$ cat src/rtl/fifo_pkg.sv
// Shared FIFO types and pointer encoding helpers.
// Used by the write/read pointer controllers and the synchronizers.
package fifo_pkg;

    typedef enum logic {
        RUN   = 1'b0,
        DRAIN = 1'b1
    } wr_state_e;

    function automatic logic [31:0] bin2gray(
        input logic [31:0] b
    );
        return b ^ (b >> 1);
    endfunction

    function automatic logic [31:0] gray2bin(
        input logic [31:0] g
    );
        logic [31:0] b;
        b[31] = g[31];
        for (int i = 30; i >= 0; i--) begin
            b[i] = b[i+1] ^ g[i];
        end
        return b;
    endfunction

endpackage

$ cat src/rtl/fifo_wr_ptr_ctrl_if.sv
// Producer-side write handshake of the FIFO write controller.
// The producer drives valid, the controller returns ready.
interface fifo_wr_ptr_ctrl_if;

    logic wr_valid;
    logic wr_ready;

    modport master (
        output wr_valid,
        input  wr_ready
    );

    modport slave (
        input  wr_valid,
        output wr_ready
    );

endinterface

$ cat src/rtl/fifo_wr_ptr_ctrl.sv
// Write-side pointer controller of an async FIFO: pointers,
// occupancy flags, flush/drain FSM and stall counter.
module fifo_wr_ptr_ctrl
    import fifo_pkg::*;
#(
    parameter int ADDR_WIDTH = 4,
    parameter int AF_THRESH  = 12
) (
    input  logic                  clk_i,
    input  logic                  rst_ni,
    fifo_wr_ptr_ctrl_if.slave     wr_if,
    input  logic                  flush_i,
    input  logic [ADDR_WIDTH:0]   rd_ptr_sync_i,
    output logic                  mem_we_o,
    output logic [ADDR_WIDTH-1:0] mem_addr_o,
    output logic [ADDR_WIDTH:0]   wr_ptr_bin_o,
    output logic [ADDR_WIDTH:0]   wr_ptr_gray_o,
    output logic [ADDR_WIDTH:0]   level_o,
    output logic                  full_o,
    output logic                  almost_full_o,
    output logic                  flush_done_o,
    output logic                  ptr_err_o,
    output logic [15:0]           drop_cnt_o
);

    localparam int PW = ADDR_WIDTH + 1;
    localparam logic [PW-1:0] DEPTH = PW'(2 ** ADDR_WIDTH);
    localparam logic [PW-1:0] AF_LVL = PW'(AF_THRESH);

    wr_state_e     state_q;
    wr_state_e     state_d;
    logic          wr_fire;
    logic          wr_stall;
    logic [PW-1:0] wr_ptr_next;
    logic [PW-1:0] lvl_next;

    assign wr_if.wr_ready = (state_q == RUN) && !full_o;
    assign wr_fire  = wr_if.wr_valid && wr_if.wr_ready;
    assign wr_stall = wr_if.wr_valid && !wr_if.wr_ready;

    assign mem_we_o   = wr_fire;
    assign mem_addr_o = wr_ptr_bin_o[ADDR_WIDTH-1:0];

    assign wr_ptr_next = wr_ptr_bin_o + PW'(wr_fire);
    // Modular difference; a stale read pointer only overstates level.
    assign lvl_next    = wr_ptr_next - rd_ptr_sync_i;

    always_comb begin
        state_d      = state_q;
        flush_done_o = 1'b0;
        unique case (state_q)
            RUN: begin
                if (flush_i) state_d = DRAIN;
            end
            DRAIN: begin
                if (level_o == '0 && !flush_i) begin
                    state_d      = RUN;
                    flush_done_o = 1'b1;
                end
            end
        endcase
    end

    always_ff @(posedge clk_i or negedge rst_ni) begin
        if (!rst_ni) begin
            state_q       <= RUN;
            wr_ptr_bin_o  <= '0;
            wr_ptr_gray_o <= '0;
            level_o       <= '0;
            full_o        <= 1'b0;
            almost_full_o <= 1'b0;
            ptr_err_o     <= 1'b0;
            drop_cnt_o    <= '0;
        end else begin
            state_q       <= state_d;
            wr_ptr_bin_o  <= wr_ptr_next;
            wr_ptr_gray_o <= PW'(bin2gray(32'(wr_ptr_next)));
            level_o       <= lvl_next;
            full_o        <= (lvl_next == DEPTH);
            almost_full_o <= (lvl_next >= AF_LVL);
            if (lvl_next > DEPTH) ptr_err_o <= 1'b1;
            if (wr_stall && drop_cnt_o != 16'hFFFF) begin
                drop_cnt_o <= drop_cnt_o + 16'd1;
            end
        end
    end

endmodule

$ cat src/flat_wrapper.sv
// flat-port wrapper written by rule: the top's interface ports become plain ports
module fifo_wr_ptr_ctrl_flat import fifo_pkg::*;
#(
    parameter int ADDR_WIDTH = 4,
    parameter int AF_THRESH  = 12
)
  (clk_i, rst_ni, flush_i, rd_ptr_sync_i, mem_we_o, mem_addr_o, wr_ptr_bin_o, wr_ptr_gray_o, level_o, full_o, almost_full_o, flush_done_o, ptr_err_o, drop_cnt_o, wr_if_wr_valid, wr_if_wr_ready);
  fifo_wr_ptr_ctrl_if wr_if_i ();
  input  logic clk_i;
  input  logic rst_ni;
  input  logic flush_i;
  input  logic [ADDR_WIDTH:0] rd_ptr_sync_i;
  output logic mem_we_o;
  output logic [ADDR_WIDTH-1:0] mem_addr_o;
  output logic [ADDR_WIDTH:0] wr_ptr_bin_o;
  output logic [ADDR_WIDTH:0] wr_ptr_gray_o;
  output logic [ADDR_WIDTH:0] level_o;
  output logic full_o;
  output logic almost_full_o;
  output logic flush_done_o;
  output logic ptr_err_o;
  output logic [15:0] drop_cnt_o;
  input wire logic [$bits(wr_if_i.wr_valid)-1:0] wr_if_wr_valid;
  output wire logic [$bits(wr_if_i.wr_ready)-1:0] wr_if_wr_ready;
  assign wr_if_i.wr_valid = wr_if_wr_valid;
  assign wr_if_wr_ready = wr_if_i.wr_ready;
  fifo_wr_ptr_ctrl #(.ADDR_WIDTH(ADDR_WIDTH), .AF_THRESH(AF_THRESH)) u_core (.clk_i(clk_i), .rst_ni(rst_ni), .wr_if(wr_if_i), .flush_i(flush_i), .rd_ptr_sync_i(rd_ptr_sync_i), .mem_we_o(mem_we_o), .mem_addr_o(mem_addr_o), .wr_ptr_bin_o(wr_ptr_bin_o), .wr_ptr_gray_o(wr_ptr_gray_o), .level_o(level_o), .full_o(full_o), .almost_full_o(almost_full_o), .flush_done_o(flush_done_o), .ptr_err_o(ptr_err_o), .drop_cnt_o(drop_cnt_o));
endmodule
$ cat config.mk
export PLATFORM = asap7
export DESIGN_NAME = fifo_wr_ptr_ctrl_flat
export DESIGN_NICKNAME = d
export VERILOG_FILES = /design/src/rtl/fifo_pkg.sv /design/src/rtl/fifo_wr_ptr_ctrl_if.sv /design/src/rtl/fifo_wr_ptr_ctrl.sv /design/src/flat_wrapper.sv
export SDC_FILE = /design/constraint.sdc
export NUM_CORES = 1
export LEC_CHECK = 0
export ABC_AREA = 0
export BUFFER_PORTS_ARGS = -buffer_cell BUFx2_ASAP7_75t_R
export CAP_MARGIN = 30
export CORE_UTILIZATION = 35
export CORNER = WC
export CTS_CLUSTER_DIAMETER = 15
export CTS_CLUSTER_SIZE = 8
export DETAILED_ROUTE_END_ITERATION = 12
export PLACE_DENSITY = 0.59
export SLEW_MARGIN = 30
export SYNTH_ARGS = -nofsm -noshare
export SYNTH_HDL_FRONTEND = slang
export SYNTH_SLANG_ARGS = --single-unit
$ cat constraint.sdc
# times in ps, capacitances in fF
create_clock -name clk_i -period 855 [get_ports clk_i]
set_clock_uncertainty 15 [all_clocks]
set_input_delay 128.25 -clock clk_i [delete_from_list [all_inputs] [get_ports clk_i]]
set_output_delay 128.25 -clock clk_i [all_outputs]
set_load 3 [all_outputs]
# [Word-level counts from Yosys, hierarchy flattened]
# Index checks and enable logic that the tools add are counted.
[classes] n_div=0 addsub=3 n_shift=0 eq_ne=2 mul=0 order_cmp=2 n_mux=5 bitwise_logic=2 reduce_logical=9
[ops] op="16-bit by 1-bit adder with 16-bit output, second input constant" count=1
[ops] op="16-bit != test, second input constant" count=1
[ops] op="5-bit by 1-bit adder with 5-bit output" count=1
[ops] op="5-bit == test, second input constant" count=1
[ops] op="5-bit by 4-bit >= comparator with 1-bit output, second input constant" count=1
[ops] op="5-bit greater-than comparator, second input constant" count=1
[ops] op="1-bit logical AND" count=5
[ops] op="5-bit zero test" count=1
[ops] op="5-bit subtractor" count=1
[ops] op="5-bit by 4-bit bitwise XOR with 5-bit output" count=1
[ops] op="1-bit 2-to-1 mux" count=4
[ops] op="1-bit zero test" count=3
[ops] op="1-bit case mux with 2 select lines" count=1
[ops] op="1-bit NOT" count=1
[word_totals] romBits=0 input_bits=9 ramBits=0 n_memories=0 register_bits=35 out_inout_bits=41 elab_cells=31 latch_bits=0

# [Depth between registers and ports, before layout]
[depth] depth_word=6 depth_mapped=12 depth_no_buf=11

# [Least setup slack after synthesis]
# No wires, ideal clock.
[synth_path] kind="input -> register" startpoint="input wr_if_wr_valid" endpoint="register u_core.full_o" n_path_buf=0 path_stages=10 setup_time_ps=34.1 t_required_ps=805.9 arrival_ps=705.7 slack_ps=100.2 cell_sequence="NAND3x1 > INVx2 > AO21x1 > OA21x2 > FAx1 > FAx1 > OR4x1 > AND4x1 > AOI211x1 > OA21x2"
[synth_between] elab_chain_len=4
[synth_lines] item="from (decl)" line_no="flat_wrapper.sv:23" text="input wire logic [$bits(wr_if_i.wr_valid)-1:0] wr_if_wr_valid;"
[synth_lines] item="1-bit logical AND" line_no="fifo_wr_ptr_ctrl.sv:38" text="assign wr_fire = wr_if.wr_valid && wr_if.wr_ready;"
[synth_lines] item="via mem_we_o" line_no="flat_wrapper.sv:13" text="output logic mem_we_o;"
[synth_lines] item="5-bit by 1-bit adder with 5-bit output" line_no="fifo_wr_ptr_ctrl.sv:44" text="assign wr_ptr_next = wr_ptr_bin_o + PW'(wr_fire);"
[synth_lines] item="via u_core.wr_ptr_next[1]" line_no="fifo_wr_ptr_ctrl.sv:34" text="logic [PW-1:0] wr_ptr_next;"
[synth_lines] item="5-bit subtractor" line_no="fifo_wr_ptr_ctrl.sv:46" text="assign lvl_next = wr_ptr_next - rd_ptr_sync_i;"
[synth_lines] item="via u_core.lvl_next[2]" line_no="fifo_wr_ptr_ctrl.sv:35" text="logic [PW-1:0] lvl_next;"
[synth_lines] item="5-bit == test" line_no="fifo_wr_ptr_ctrl.sv:79" text="full_o <= (lvl_next == DEPTH);"
[synth_lines] item="to (signal assigned)" line_no="fifo_wr_ptr_ctrl.sv:79"
[synth_lines] item="to (decl)" line_no="fifo_wr_ptr_ctrl.sv:19" text="output logic full_o,"
# The timed path passes the listed nets, and every way through them passes these cells.
# A chain may end at the register's enable or synchronous reset.

# [Final worst setup path]
[layout_path] startpoint="register u_core.state_q" endpoint="register u_core.full_o"
[layout_between] elab_chain_len=6
[layout_lines] item="from (decl)" line_no="fifo_wr_ptr_ctrl.sv:30" text="wr_state_e state_q;"
[layout_lines] item="from (signal assigned)" line_no="fifo_wr_ptr_ctrl.sv:75" text="state_q <= state_d;"
[layout_lines] item="1-bit NOT" line_no="fifo_wr_ptr_ctrl.sv:37" text="assign wr_if.wr_ready = (state_q == RUN) && !full_o;"
[layout_lines] item="1-bit logical AND" line_no="fifo_wr_ptr_ctrl.sv:37"
[layout_lines] item="1-bit logical AND" line_no="fifo_wr_ptr_ctrl.sv:38"
[layout_lines] item="5-bit by 1-bit adder with 5-bit output" line_no="fifo_wr_ptr_ctrl.sv:44"
[layout_lines] item="5-bit subtractor" line_no="fifo_wr_ptr_ctrl.sv:46"
[layout_lines] item="5-bit == test" line_no="fifo_wr_ptr_ctrl.sv:79"
# No other way between the ends.

==> reports/metrics.cfg <==
[run_status]
status=completed

[pwr]
p_comb_frac=0.535
p_int_mw=0.109
clkPwrFrac=0.132
ir_drop_mv=1.22
p_switching_mw=0.0756
switching_share=0.410
cellLeakagePower_nw=352
powerDensity_nw_per_um2=4950
seqPwrFrac=0.333

[drt]
wire_per_inst_um=1.50
drc_errors=0
drtPass1Iterations=2
dr.first_iter.drc_count=65
viasPerCell=5.80
num_vias=2093
totalWireLength_um=542
ant_nets=0

[synthesis]
synth-main-ff-cell=DFFASRHQNx1
synth_xor_area_frac=0.104
yosysTopAreaCellShare=0.426
synth_area_um2=30.3
yosys-top-cells-area=DFFASRHQNx1, INVx1, XNOR2x2
synth_async_sr_flop_share=1.00
yosys_warnings=1
yosys.area_share.simple=0.209
synth_comb_area_leader=simple AND/OR/NAND/NOR gates
synth_seq_area_share=0.426
synth_most_common_cell=INVx1
synth_cells=212
syn_area_per_cell_um2=0.143
synth_top_cell_by_area=DFFASRHQNx1
ys_ff_latch=34
synth_adder_area_share=0.0135
synthTopCellsByCount=INVx1, DFFASRHQNx1, OR3x1, XNOR2x2
synth_cell_types=35
synth-compound-area-share=0.144

[global_route]
grt-ovfl-total=0
grt_busiest_layer=M2
gr-usage-m4=0.0278
grt_pass1_vias=1904
grt_usage=0.0538
grt_pass1_wl_um=880
grt_util_m3=0.100
grt_max_degree=35
use_m2=0.121

[cts]
hold_buffers=0
cts_max_path_buffers=2
cts_setup_buffers=0
cts_buffers=5
ctsResizeCount=0
worstSkewPairLatency_ps=77
h-tree-depth=2
clk_pin_slew_ps=48
cts_num_sinks=34
cts_root_buffer=BUFx2
cts_tree=done

[placement]
placed_cells=353
port-buffer-count=49
pre_cts_ws_ps=82.5
hpwl_um=430
place.gp.congestion=0.506

[die]
start_util=0.357
ioPinCount=50
dieArea_um2=128
fp.dieW_um=11.3
core_um2=84.8
row_count=34
die_h_um=11.3

[critical_path]
worstPathArrival_ps=779
crit_required_ps=887
ff2ff_path_depth=11
reg2reg_slack_ps=108
startpoint_type=register
crit_type=register to register
reg2reg_from=u_core.state_q$_DFF_PN0_
r2r_end=u_core.full_o$_DFF_PN0_
end_kind=register
crit_path_max_fanout=15

[sta]
drv_slew=0
setup_tns_ps=0
rsz0062_at_grt=no
tightest_slew_ps=168
finalCriticalPeriod_ps=747
fmax_mhz=1340
hold_slack_ps=46.7
setup_viol=0
period_share=0.873
setup_ws_ps=108
final_hold_viol_count=0
relSlewSlack=0.475

[worst_hold_path]
hold_class=primary input to asynchronous set/reset pin

[finish]
final_util=0.440
nets=303
fin_cells=361
drive_gt1_frac=0.379
syn_to_final_growth_pct=23.2
diodes=0
fillCellCount=462

[job]
cap_violations=0

state kept, by name, indices dropped and copies added, names as in the netlist:
name and count:
u_core.almost_full_o 1, u_core.drop_cnt_o 16, u_core.full_o 1, u_core.level_o 5, u_core.ptr_err_o 1, u_core.state_q 1
u_core.wr_ptr_bin_o 5, u_core.wr_ptr_gray_o 4
power by group through the flow:
stage | clock (mW) | sequential [mW] | combinational (mW)
detailed placement | 0 | 0.0628 | 0.0998
global placement | 0 | 0.0628 | 0.0993
finish | 0.0244 | 0.0615 | 0.0987
global route | 0.0260 | 0.0627 | 0.104
CTS | 0.0250 | 0.0617 | 0.100
floorplan | 0 | 0.0595 | 0.0816
worst max-delay path by stage:
| stage | to | cells after the start | slack (ps) | start |
|---|---|---|---|---|
| CTS | u_core.full_o$_DFF_PN0_ | 11 | 106 | u_core.state_q$_DFF_PN0_ |
| global route | u_core.full_o$_DFF_PN0_ | 11 | 75 | u_core.state_q$_DFF_PN0_ |
| detailed placement | u_core.full_o$_DFF_PN0_ | 12 | 83 | wr_if_wr_valid |
| global placement | u_core.full_o$_DFF_PN0_ | 12 | 92 | wr_if_wr_valid |
| floorplan | u_core.full_o$_DFF_PN0_ | 10 | 100 | wr_if_wr_valid |
| finish | u_core.full_o$_DFF_PN0_ | 11 | 108 | u_core.state_q$_DFF_PN0_ |
cell type report:
type                       count  area (um2)  area share
multi-input combinational    119        14.3       0.382
inverter                      45        1.98      0.0532
timing repair buffer          53        3.88       0.104
sequential                    34        12.9       0.346
tie                           34        1.49      0.0399
clock buffer                   8       0.816      0.0219
tap                           68        1.98      0.0532
routing by layer:
metal / vias up / routed length [um]
M1: 805 / -
M2: 1168 / 211
M3: 100 / 253
M4: 20 / 60
M5: 0 / 17
M6: 0 / 0
M7: - / 0
critical path: stages, from the launching register on:
cell and delay, ps:
DFFASRHQNx1 120, NAND3x1 46, BUFx2 71, NAND2x1 34, AO21x1 43, FAx1 83, FAx1 76, XOR2x2 62
OR4x1 59, AND4x1 37, AOI211x1 31, OA21x2 38
cell usage in the layout, fill, tap and decap left out, types with 2 or more instances in the layout:
cell type    count
NOR3x1           2
XNOR2x1          6
AOI211x1         2
AND2x2           8
OAI21x1          6
OR4x1           10
AND4x1           5
TIEHIx1         34
OR3x1           12
OA211x2          3
AOI221x1         2
AO211x2          3
INVx1           44
NOR2x1           6
NAND2x1          6
DFFASRHQNx1     34
AO21x1           6
XNOR2x2         12
BUFx2           58
FAx1             2
OA21x2           8
OR2x2            5
OR4x2            6
logic make-up after synthesis:
group | after synthesis
adders and majority gates | 2
and+or+nand+nor | 64
buffers and inverters | 58
other | 1
AOI/OAI and AO/OA | 34
xor gates and xnor gates | 19
DFF | 34
per-stage QoR:
step / total power [mW] / area (um2)
6_report: 0.185 / 37.3
5_1_grt: 0.193 / 37.3
4_1_cts: 0.187 / 37.3
3_5_place_dp: 0.163 / 36.5
3_3_place_gp: 0.162 / 36.5
2_1_floorplan: 0.141 / 31.7
No activity file was read; power rests on OpenSTA's default activity.
